===== src/rtl/fft_pkg.sv =====
// Shared types and widths for the radix-2 SDF FFT pipeline stages.
package fft_pkg;

  typedef enum logic [1:0] {
    ST_IDLE    = 2'b00,
    ST_FIRST   = 2'b01,
    ST_SECOND  = 2'b10,
    ST_WAITING = 2'b11
  } bf_state_e;

  typedef enum logic [1:0] {
    WN_ZERO  = 2'b00,
    WN_ONE   = 2'b01,
    WN_TWO   = 2'b10,
    WN_THREE = 2'b11
  } wn_code_e;

  localparam int FFT_A_W    = 16;
  localparam int FFT_DW     = 17;
  localparam int FFT_FRAC_W = 6;
  localparam int FFT_N      = 32;

endpackage


===== src/rtl/fft_sdf_delay_line.sv =====
// Complex feedback shift register with synchronous clear; shifts only when en is high.
module fft_sdf_delay_line
  import fft_pkg::*;
#(
  parameter int DEPTH = 2,
  parameter int DW    = FFT_DW
) (
  input  logic          clk,
  input  logic          rst_n,
  input  logic          en,
  input  logic [DW-1:0] din_r,
  input  logic [DW-1:0] din_i,
  output logic [DW-1:0] dout_r,
  output logic [DW-1:0] dout_i
);

  logic [DW-1:0] tap_r_q [DEPTH];
  logic [DW-1:0] tap_i_q [DEPTH];

  always_ff @(posedge clk) begin
    if (!rst_n) begin
      for (int i = 0; i < DEPTH; i++) begin
        tap_r_q[i] <= '0;
        tap_i_q[i] <= '0;
      end
    end else if (en) begin
      tap_r_q[0] <= din_r;
      tap_i_q[0] <= din_i;
      for (int i = 1; i < DEPTH; i++) begin
        tap_r_q[i] <= tap_r_q[i-1];
        tap_i_q[i] <= tap_i_q[i-1];
      end
    end
  end

  assign dout_r = tap_r_q[DEPTH-1];
  assign dout_i = tap_i_q[DEPTH-1];

endmodule


===== src/rtl/fft_sdf_stage_ctrl.sv =====
// Sequencer, feedback delay line and output register for one radix-2 SDF FFT stage.
// Sticky output-overflow detection is built only when FFT_STAGE_OVF_EN is defined.
module fft_sdf_stage_ctrl
  import fft_pkg::*;
#(
  parameter int DELAY = 2,
  parameter int N     = FFT_N,
  parameter int DW    = FFT_DW
) (
  input  logic          clk,
  input  logic          rst_n,
  input  logic          in_valid,
  output logic [1:0]    state,
  output logic [1:0]    wn,
  output logic [3:0]    tw_idx,
  output logic [DW-1:0] b_r,
  output logic [DW-1:0] b_i,
  input  logic [DW-1:0] sr_r,
  input  logic [DW-1:0] sr_i,
  input  logic [DW-1:0] bf_r,
  input  logic [DW-1:0] bf_i,
  output logic [DW-1:0] out_r,
  output logic [DW-1:0] out_i,
  output logic          out_valid,
  output logic          ovf
);

  localparam int PW    = $clog2(2*DELAY);
  localparam int TW_SH = $clog2(16/DELAY);

  if (N % (2*DELAY) != 0) begin : g_bad_n
    $error("fft_sdf_stage_ctrl: N must be a multiple of 2*DELAY");
  end

  bf_state_e     state_c;
  logic [PW-1:0] p_q, p_d;
  logic          primed_q, primed_d;
  logic          drain_q, drain_d;
  logic          drain, adv, drain_done, out_vld_d;
  logic [3:0]    tw_c;
  logic [DW-1:0] out_r_q, out_i_q;
  logic          out_valid_q;

  // Since 2*DELAY is a power of two, the counter MSB alone marks the FIRST half.
  always_comb begin
    drain      = drain_q | (primed_q & (p_q == '0) & ~in_valid);
    adv        = in_valid | drain;
    drain_done = drain & ~in_valid & (p_q == PW'(DELAY-1));
    p_d        = p_q;
    primed_d   = primed_q;
    drain_d    = drain_q;

    if (!adv && !primed_q)  state_c = ST_IDLE;
    else if (p_q[PW-1])     state_c = ST_FIRST;
    else if (primed_q)      state_c = ST_SECOND;
    else                    state_c = ST_WAITING;

    if (adv) begin
      p_d     = p_q + 1'b1;
      drain_d = ~in_valid;
      if (state_c == ST_FIRST) primed_d = 1'b1;
      if (drain_done) begin
        p_d      = '0;
        primed_d = 1'b0;
        drain_d  = 1'b0;
      end
    end
  end

  // Within SECOND k < DELAY, so the quadrant 4k/(2*DELAY) is just the index MSB.
  assign tw_c      = (state_c == ST_SECOND) ? (4'(p_q) << TW_SH) : 4'd0;
  assign tw_idx    = tw_c;
  assign wn        = {1'b0, tw_c[3]};
  assign state     = state_c;
  assign out_vld_d = adv & ((state_c == ST_FIRST) | (state_c == ST_SECOND));

  always_ff @(posedge clk) begin
    if (!rst_n) begin
      p_q         <= '0;
      primed_q    <= 1'b0;
      drain_q     <= 1'b0;
      out_r_q     <= '0;
      out_i_q     <= '0;
      out_valid_q <= 1'b0;
    end else begin
      p_q         <= p_d;
      primed_q    <= primed_d;
      drain_q     <= drain_d;
      out_r_q     <= bf_r;
      out_i_q     <= bf_i;
      out_valid_q <= out_vld_d;
    end
  end

  fft_sdf_delay_line #(
    .DEPTH (DELAY),
    .DW    (DW)
  ) u_delay (
    .clk    (clk),
    .rst_n  (rst_n),
    .en     (adv),
    .din_r  (sr_r),
    .din_i  (sr_i),
    .dout_r (b_r),
    .dout_i (b_i)
  );

  assign out_r     = out_r_q;
  assign out_i     = out_i_q;
  assign out_valid = out_valid_q;

`ifdef FFT_STAGE_OVF_EN
  logic ovf_q, was_idle_q, ovf_hit;

  // A word fits in DW-1 bits only when its top two bits agree.
  assign ovf_hit = out_vld_d & ((bf_r[DW-1] ^ bf_r[DW-2]) | (bf_i[DW-1] ^ bf_i[DW-2]));

  always_ff @(posedge clk) begin
    if (!rst_n) begin
      ovf_q      <= 1'b0;
      was_idle_q <= 1'b1;
    end else begin
      was_idle_q <= (state_c == ST_IDLE);
      if (ovf_hit)                                  ovf_q <= 1'b1;
      else if (was_idle_q && (state_c != ST_IDLE))  ovf_q <= 1'b0;
    end
  end

  assign ovf = ovf_q;
`else
  assign ovf = 1'b0;
`endif

endmodule


===== config.mk =====
export PLATFORM = asap7
export DESIGN_NAME = fft_sdf_stage_ctrl
export DESIGN_NICKNAME = d
export VERILOG_FILES = /design/src/rtl/fft_pkg.sv /design/src/rtl/fft_sdf_delay_line.sv /design/src/rtl/fft_sdf_stage_ctrl.sv
export SDC_FILE = /design/constraint.sdc
export NUM_CORES = 1
export LEC_CHECK = 0
export BUFFER_PORTS_ARGS = -buffer_cell BUFx2_ASAP7_75t_R
export CAP_MARGIN = 25
export CORE_UTILIZATION = 35
export CORNER = BC
export CTS_CLUSTER_DIAMETER = 15
export DETAILED_ROUTE_END_ITERATION = 8
export HOLD_SLACK_MARGIN = 5.0
export PLACE_DENSITY = 0.62
export RECOVER_POWER = 50
export SLEW_MARGIN = 25
export SYNTH_ARGS = -nofsm -noshare
export SYNTH_HDL_FRONTEND = slang
export SYNTH_SLANG_ARGS = --single-unit

===== constraint.sdc =====
# times in ps, capacitances in fF
create_clock -name clk -period 210 [get_ports clk]
set_input_delay 21 -clock clk [delete_from_list [all_inputs] [get_ports clk]]
set_output_delay 21 -clock clk [all_outputs]
set_load 2 [all_outputs]

==> impl_metrics.env, run 1 <==
export IMPL_power_density_mw_per_mm2=19300
export IMPL_drt_m2_wl_um=353
export IMPL_finalMaxSlewViolations=0
export IMPL_synthDistinctLibCells=20
export IMPL_finClkSkew_ps=3.61
export IMPL_tns_ps=0
export IMPL_cp_data_required_time_ps=259
export IMPL_syn_cell_area_um2=55.1
export IMPL_grt_pass1_vias=4075
export IMPL_crit_path_end_kind="flop"
export IMPL_whs_ps=7.59
export IMPL_post_dp_cell_area_um2=63.7
export IMPL_die_area_um2=212
export IMPL_ctsLongestPathBuffers=2
export IMPL_ys_seq_area_share_pct=56.6
export IMPL_final_cell_area_um2=80.0
export IMPL_wl_m3_um=550
export IMPL_firstDrtPassIters=4
export IMPL_n_antenna_cell=0
export IMPL_syn_to_final_growth_pct=45.2
export IMPL_syn_area_per_cell_um2=0.137
export IMPL_clk_root_buffer_cell="BUFx4"
export IMPL_cpMaxStageDelayCell="DFFHQNx1"
export IMPL_numCtsBuffers=9
export IMPL_yosys_top_cells_count="DFFHQNx1 (107), INVx1 (106), AO32x2 (68)"
export IMPL_timing_final_crit_share_pct=96.2
export IMPL_utilization_pct=51.6
export IMPL_cts_resized=0
export IMPL_yosysTopAreaCellShare_pct=56.6
export IMPL_placed_cells=584
export IMPL_cts_sinks=107
export IMPL_io_buffers=143
export IMPL_hold_viol=0
export IMPL_cts_hold_buffers_added=122
export IMPL_hp_class="input pin to flop"
export IMPL_num_rows=46
export IMPL_detail_route_antenna_nets=0
export IMPL_worst_path_buf_inv=3
export IMPL_grt_max_degree=69
export IMPL_num_io_pins=149
export IMPL_m4_length_um=113
export IMPL_core_area_um2=155
export IMPL_cts_setup_buffers=0
export IMPL_clock_latency_ps=50
export IMPL_status="finished, final reports clean"
export IMPL_die_w_um=14.5
export IMPL_max_cap_violations=0
export IMPL_gp_congestion=0.534
export IMPL_cts_clk_slew_worst_paths_ps=22
export IMPL_vias=4397
export IMPL_total_leakage_power_nw=47.2
export IMPL_synthArstFlopShare_pct=0
export IMPL_cp_max_fo=68
export IMPL_stdcell_count=796
export IMPL_dp_hpwl_um=714
export IMPL_yosys_area_top_type="DFFHQNx1"
export IMPL_ff2ff_setup_slack_ps=8
export IMPL_synthFlopType="DFFHQNx1"
export IMPL_final_nets=771
export IMPL_tightest_slew_ps=114
export IMPL_drc=0
export IMPL_ir_worst_vdd_uv=4220
export IMPL_ys_ff_latch=107
export IMPL_grt_overflow=0
export IMPL_ys_warnings_count=1
export IMPL_start_util_pct=35.6
export IMPL_via_per_inst=5.52
export IMPL_finalSetupViolCount=0
export IMPL_crit_chain="INVx2, OR3x2, BUFx3, AO32x2, BUFx2"
export IMPL_crit_family="buffers and inverters"
export IMPL_drt_total_wl_mm=1.10
export IMPL_grt_pass1_wl_mm=1.70
export IMPL_critical_path_class="flop to flop"
export IMPL_synthMostInstantiatedCell="DFFHQNx1"
export IMPL_post_drt_wl_per_cell_um=1.38
export IMPL_rsz0062_at_grt="false"
export IMPL_layout_drive_gt1_share_pct=67.5
export IMPL_cp_slowest_stage_delay_ps=47
export IMPL_period_minus_slack_ps=202
export IMPL_yosys_top_cells_area="DFFHQNx1 (57%), AO32x2 (16%), INVx1 (8.4%), BUFx2 (7.7%), AND2x2 (5.9%)"
export IMPL_nFillCells=773
export IMPL_track_usage_pct=6.27
export IMPL_slew_headroom_pct=64.3
export IMPL_h_tree_depth=3
export IMPL_drt_initial_drc_count=122
export IMPL_fmax_mhz=4950
export IMPL_cts_tree="done"
export IMPL_crit_arrival_ps=251
export IMPL_die_h_um=14.5
export IMPL_critPathLaunchType="flop"
export IMPL_netlist_instances=403
[cell usage in the layout (no fill, tap or decap), drive strengths merged, types with 2 or more instances in the layout]
| cell type | instances |
|---|---|
| AND2 | 37 |
| AND3 | 3 |
| AO32 | 68 |
| BUF | 360 |
| DFFHQN | 107 |
| INV | 110 |
| NAND2 | 2 |
| OA21 | 4 |
| OR3 | 2 |
| TIELO | 5 |
[routing by layer]
layer	vias up	track usage, %	share of wire [%]
M1	1846	-	-
M2	2202	11.4	32
M3	247	12.4	50
M4	102	3.29	10
M5	0	3.74	7.1
M6	0	0	0
M7	-	0	0
[cells by family after synthesis]
kind of cell    share of synthesized area [%]
other cells                            0.0794
flops                                    56.6
simple gates                             7.36
buf+inv                                  18.2
compound gates                           17.7
[final timing paths]
kind                                                     startpoint                              endpoint  cells after the start
worst max-delay path                            p_q[0]$_SDFFE_PN0P_   u_delay.tap_i_q[0][4]$_SDFFCE_PN0P_                      5
worst min-delay path                                        sr_r[7]   u_delay.tap_r_q[0][7]$_SDFFCE_PN0P_                      4
worst max register to register                  p_q[0]$_SDFFE_PN0P_   u_delay.tap_i_q[0][4]$_SDFFCE_PN0P_                      5
worst min register to register  u_delay.tap_i_q[0][9]$_SDFFCE_PN0P_  u_delay.tap_i_q[0][26]$_SDFFCE_PN0P_                      2
[metrics by stage]
step | setup slack (ps) | power, mW
after floorplan | 26.0 | 0.983
after global placement | 32.7 | 1.03
after detailed placement | 28.1 | 1.03
after CTS | 17.2 | 1.52
after global routing | 12.4 | 1.59
final | 8.06 | 1.55
[final cells by class]
class | count | area [µm²] | share of cell area, %
Sequential cell | 107 | 31.2 | 39.0
Clock inverter | 2 | 0.175 | 0.219
Multi-Input combinational cell | 122 | 13.8 | 17.3
Tie cell | 5 | 0.219 | 0.273
Timing Repair Buffer | 347 | 25.4 | 31.7
Tap cell | 92 | 2.68 | 3.35
Clock buffer | 13 | 1.74 | 2.17
Inverter | 108 | 4.78 | 5.98
[flip-flops by register name (all words and copies together) (netlist names)]
register	count
drain_q	1
out_i	17
out_r	17
out_valid	1
p_q	2
primed_q	1
u_delay.tap_i_q	34
u_delay.tap_r_q	34
[report_power, final]
| part | internal [mW] | switching (mW) |
|---|---|---|
| logic | 0.155 | 0.104 |
| clock network | 0.217 | 0.251 |
| registers | 0.807 | 0.0130 |
| total | 1.18 | 0.368 |
[worst min-delay path: stages]
cell	delay, ps
BUFx2	10
BUFx2	12
BUFx2	12
AO32x2	15
Power figures use the tool's default switching activity.
==> run 2: changes to the inputs <==
==> constraint.sdc (replaced) <==
# times in ps, capacitances in fF
create_clock -name clk -period 210 [get_ports clk]
set_input_delay 31.5 -clock clk [delete_from_list [all_inputs] [get_ports clk]]
set_output_delay 31.5 -clock clk [all_outputs]
set_load 2 [all_outputs]
==> run 2 against run 1 <==
Clock-buffer cell count increased by 2. Global-route usage about the same. Via count shrank 7.2%. Sequential cell count did not move. Wire length down 3.4%. Clock skew down 0.44 ps. Fmax rose by 1.1%. Sequential power barely moved.
==> impl_metrics.env, run 2 (synthesized netlist as in run 1, its figures left out) <==
export IMPL_p_int_mw=1.15
export IMPL_cts_setup_buffers=0
export IMPL_syn_to_final_growth_pct=37.2
export IMPL_core_area_um2=155
export IMPL_cts_tree="done"
export IMPL_pre_cts_slack_ps=30.2
export IMPL_via_per_inst=5.54
export IMPL_max_cap_violations=0
export IMPL_most_common_layout_cells="BUFx2 (284), DFFHQNx1 (107), INVx1 (106)"
export IMPL_reg_largest_list="u_delay.tap_i_q x34, u_delay.tap_r_q x34"
export IMPL_finClkSkew_ps=3.17
export IMPL_numCtsBuffers=9
export IMPL_num_io_pins=149
export IMPL_ir_worst_vdd_uv=5360
export IMPL_cts_resized=0
export IMPL_final_nets=712
export IMPL_total_leakage_power_nw=44.3
export IMPL_power_density_mw_per_mm2=19800
export IMPL_finalSetupViolCount=0
export IMPL_vias=4081
export IMPL_grt_pass1_vias=4137
export IMPL_period_minus_slack_ps=200
export IMPL_clock_latency_ps=49
export IMPL_switchingPower_mw=0.348
export IMPL_cp_data_required_time_ps=179
export IMPL_die_h_um=14.5
export IMPL_critPathLaunchType="flop"
export IMPL_ff2ff_setup_slack_ps=32
export IMPL_num_rows=46
export IMPL_cts_clk_slew_worst_paths_ps=21
export IMPL_cts_hold_buffers_added=121
export IMPL_p_sw_share_pct=23.2
export IMPL_h_tree_depth=3
export IMPL_seqPwrFrac_pct=54.8
export IMPL_cp_max_fo=4
export IMPL_layout_drive_gt1_share_pct=64.5
export IMPL_rsz0062_at_grt="false"
export IMPL_nFillCells=788
export IMPL_combPwrFrac_pct=15.6
export IMPL_n_antenna_cell=0
export IMPL_fin_ws_ps=10.3
export IMPL_tightest_slew_ps=103
export IMPL_crit_arrival_ps=168
export IMPL_dp_hpwl_um=720
export IMPL_clk_root_buffer_cell="BUFx4"
export IMPL_firstDrtPassIters=4
export IMPL_fmax_mhz=5010
export IMPL_drt_total_wl_mm=1.06
export IMPL_slew_headroom_pct=67.9
export IMPL_io_buffers=143
export IMPL_multi_input_area_um2=13.8
export IMPL_start_util_pct=35.6
export IMPL_seq_area_um2=31.2
export IMPL_post_drt_wl_per_cell_um=1.44
export IMPL_critical_path_class="flop to output port"
export IMPL_grt_overflow=0
export IMPL_final_common_cell="BUFx2"
export IMPL_timing_final_crit_share_pct=95.1
export IMPL_track_usage_pct=6.27
export IMPL_cts_sinks=107
export IMPL_finalMaxSlewViolations=0
export IMPL_drt_initial_drc_count=105
export IMPL_hold_viol=0
export IMPL_grt_pass1_wl_mm=1.70
export IMPL_ctsLongestPathBuffers=2
export IMPL_grt_max_degree=69
export IMPL_power_frac_clock_pct=29.6
export IMPL_die_area_um2=212
export IMPL_final_cell_area_um2=75.6
export IMPL_gp_congestion=0.532
export IMPL_status="finished, final reports clean"
export IMPL_detail_route_antenna_nets=0
export IMPL_utilization_pct=48.8
export IMPL_tns_ps=0
export IMPL_die_w_um=14.5
export IMPL_crit_path_end_kind="output port"
export IMPL_post_dp_cell_area_um2=63.7
export IMPL_drc=0
export IMPL_hp_class="input pin to flop"
[run 2: cell type report]
| cell class | count | area share [%] |
|---|---|---|
| tie | 5 | 0.289 |
| timing repair buffer | 288 | 27.9 |
| tap | 92 | 3.55 |
| sequential | 107 | 41.3 |
| inverter | 108 | 6.33 |
| multi-input combinational | 122 | 18.3 |
| clock buffer | 15 | 2.39 |
[run 2: path summary, 6_finish.rpt]
| kind | start | endpoint | cells after the start |
|---|---|---|---|
| setup / recovery | drain_q$_SDFFE_PN0P_ | state[1] | 4 |
| hold / removal | rst_n | p_q[1]$_SDFFE_PN0P_ | 3 |
| setup reg to reg | p_q[0]$_SDFFE_PN0P_ | u_delay.tap_i_q[0][18]$_SDFFCE_PN0P_ | 4 |
| hold reg to reg | u_delay.tap_r_q[0][14]$_SDFFCE_PN0P_ | u_delay.tap_r_q[0][31]$_SDFFCE_PN0P_ | 2 |
[run 2: through the flow]
stage | instances | hold slack (ps) | power (mW)
after floorplan | 407 | 33.7 | 0.983
after detailed placement | 584 | 45.3 | 1.03
after CTS | 720 | -6.18 | 1.51
after global routing | 737 | 4.93 | 1.54
after global placement | 584 | 45.2 | 1.03
final | 737 | 9.44 | 1.50
[run 2: power by group through the flow]
stage / Sequential, mW / Clock (mW) / Combinational (mW)
after CTS: 0.821 / 0.457 / 0.228
after global routing: 0.822 / 0.475 / 0.246
after floorplan: 0.849 / 0 / 0.134
final: 0.821 / 0.444 / 0.234
after global placement: 0.850 / 0 / 0.177
after detailed placement: 0.850 / 0 / 0.179
[run 2: routing by layer]
metal  GRT usage, %  wire length, µm  vias to the layer above
M4             2.80               94                      102
M7                0                0                        -
M5             4.03               85                        0
M6                0                0                        0
M3             12.8              521                      208
M2             11.1              359                     2043
M1                -                -                     1728
[run 2: critical path, stage by stage, from the launching register on]
cell and delay [ps]:
DFFHQNx1 48, AND2x2 27, NAND2x1 12, AND2x2 18
BUFx2 15
==> run 3: changes to the inputs <==
--- a/config.mk
+++ b/config.mk
@@ -12,7 +12,7 @@
 export CTS_CLUSTER_DIAMETER = 15
 export DETAILED_ROUTE_END_ITERATION = 8
 export HOLD_SLACK_MARGIN = 5.0
-export PLACE_DENSITY = 0.62
+export PLACE_DENSITY_LB_ADDON = 0.2
 export RECOVER_POWER = 50
 export SLEW_MARGIN = 25
 export SYNTH_ARGS = -nofsm -noshare
==> run 3 against run 2 <==
Via count up 1.3%. Combinational power about the same. Largest cell class unchanged. Cell count unchanged. Register-to-register slack about the same. Worst hold slack better by 4.2 ps. Largest power group unchanged. Setup slack better by 8.8 ps. Total power down 1.4%. Critical path type unchanged.
==> impl_metrics.env, run 3 (synthesized netlist as in run 1, its figures left out) <==
export IMPL_status="finished, final reports clean"
export IMPL_syn_to_final_growth_pct=37.1
export IMPL_max_cap_violations=0
export IMPL_finalSetupViolCount=0
export IMPL_crit_top_cell="BUFx2"
export IMPL_wl_m3_um=535
export IMPL_post_drt_wl_per_cell_um=1.47
export IMPL_grt_pass1_vias=4112
export IMPL_gp_congestion=0.534
export IMPL_tightest_slew_ps=98.9
export IMPL_power_density_mw_per_mm2=19600
export IMPL_cp_data_required_time_ps=179
export IMPL_critical_path_class="flop to output port"
export IMPL_period_minus_slack_ps=191
export IMPL_rsz0062_at_grt="false"
export IMPL_final_cell_area_um2=75.5
export IMPL_crit_arrival_ps=159
export IMPL_start_util_pct=35.6
export IMPL_hold_viol=0
export IMPL_io_buffers=143
export IMPL_num_io_pins=149
export IMPL_cts_tree="done"
export IMPL_cts_resized=0
export IMPL_cpMaxStageDelayCell="DFFHQNx1"
export IMPL_cts_sinks=107
export IMPL_reg_largest_list="u_delay.tap_i_q x34, u_delay.tap_r_q x34"
export IMPL_cp_max_fo=5
export IMPL_via_per_inst=5.61
export IMPL_die_h_um=14.5
export IMPL_grt_max_degree=69
export IMPL_crit_path_end_kind="output port"
export IMPL_clk_root_buffer_cell="BUFx4"
export IMPL_num_rows=46
export IMPL_slew_headroom_pct=69.1
export IMPL_firstDrtPassIters=4
export IMPL_n_antenna_cell=0
export IMPL_dp_hpwl_um=729
export IMPL_post_dp_cell_area_um2=63.8
export IMPL_detail_route_antenna_nets=0
export IMPL_die_w_um=14.5
export IMPL_timing_final_crit_share_pct=90.9
export IMPL_total_leakage_power_nw=44.3
export IMPL_clock_latency_ps=49
export IMPL_reg2reg_depth=4
export IMPL_finalMaxSlewViolations=0
export IMPL_cp_depth=3
export IMPL_cts_clk_slew_worst_paths_ps=21
export IMPL_cp_slowest_stage_delay_ps=48
export IMPL_grt_overflow=0
export IMPL_worst_path_buf_inv=2
export IMPL_drt_initial_drc_count=101
export IMPL_numCtsBuffers=9
export IMPL_most_common_layout_cells="BUFx2 (285), DFFHQNx1 (107), INVx1 (106)"
export IMPL_m4_length_um=104
export IMPL_vias=4133
export IMPL_grt_pass1_wl_mm=1.75
export IMPL_ctsLongestPathBuffers=2
export IMPL_crit_chain="BUFx2, AND3x1, BUFx2"
export IMPL_holdPathStages=4
export IMPL_ir_worst_vdd_uv=5340
export IMPL_layout_drive_gt1_share_pct=64.5
export IMPL_hp_class="input pin to flop"
export IMPL_die_area_um2=212
export IMPL_final_nets=712
export IMPL_h_tree_depth=3
export IMPL_drc=0
export IMPL_finClkSkew_ps=2.90
export IMPL_drt_m2_wl_um=359
export IMPL_track_usage_pct=6.48
export IMPL_tns_ps=0
export IMPL_core_area_um2=155
export IMPL_drt_total_wl_mm=1.08
export IMPL_critPathLaunchType="flop"
export IMPL_final_common_cell="BUFx2"
export IMPL_fmax_mhz=5240
export IMPL_crit_family="flip-flops"
## run 3: final timing paths
path         slack (ps)                           startpoint                              endpoint
max                  19                  p_q[1]$_SDFFE_PN0P_                             tw_idx[3]
min                  14                             in_valid                  drain_q$_SDFFE_PN0P_
max reg2reg          33                  p_q[0]$_SDFFE_PN0P_   u_delay.tap_i_q[0][4]$_SDFFCE_PN0P_
min reg2reg          42  u_delay.tap_r_q[0][2]$_SDFFCE_PN0P_  u_delay.tap_r_q[0][19]$_SDFFCE_PN0P_
## run 3: stage by stage
stage / std cells / hold slack, ps / total power, mW / utilization [%] / setup WS (ps)
final: 737 / 13.7 / 1.48 / 48.7 / 19.1
after global routing: 737 / 10.1 / 1.53 / 48.7 / 11.5
after CTS: 720 / -6.00 / 1.48 / 48.0 / 6.51
after detailed placement: 584 / 45.3 / 1.03 / 41.2 / 30.7
after global placement: 584 / 45.2 / 1.03 / 41.2 / 33.1
after floorplan: 407 / 33.7 / 0.983 / - / 26.0
## run 3: report_power, final
group / switching [mW] / internal [mW]
Combinational: 0.0985 / 0.136
Clock: 0.235 / 0.188
Sequential: 0.0126 / 0.808
## run 3: tightest hold or removal path: stages
cell    delay, ps
BUFx2          10
BUFx2          14
INVx1           8
AND4x1         12
## run 3: layout make-up
class / instances / area [µm²]
tie cells: 5 / 0.219
inverters: 108 / 4.78
well taps: 92 / 2.68
clock inverters: 1 / 0.0729
clock buffers: 14 / 1.60
flip-flops and latches: 107 / 31.2
fillers: 799 / 79.4
multi-input cells: 122 / 13.8
repair buffers: 288 / 21.1
## run 3: what timing repair did
item,CTS,global route
hold endpoints to repair,69,14
setup buffers,0,1
hold buffers,121,16
setup endpoints to repair,0,2
## run 3: metal layers
layer	track usage [%]	vias to the layer above	share of wire (%)
M1	-	1728	-
M2	11.9	2059	33
M3	12.9	241	49
M4	2.93	105	9.6
M5	4.11	0	7.6
M6	0	0	0
M7	0	-	0
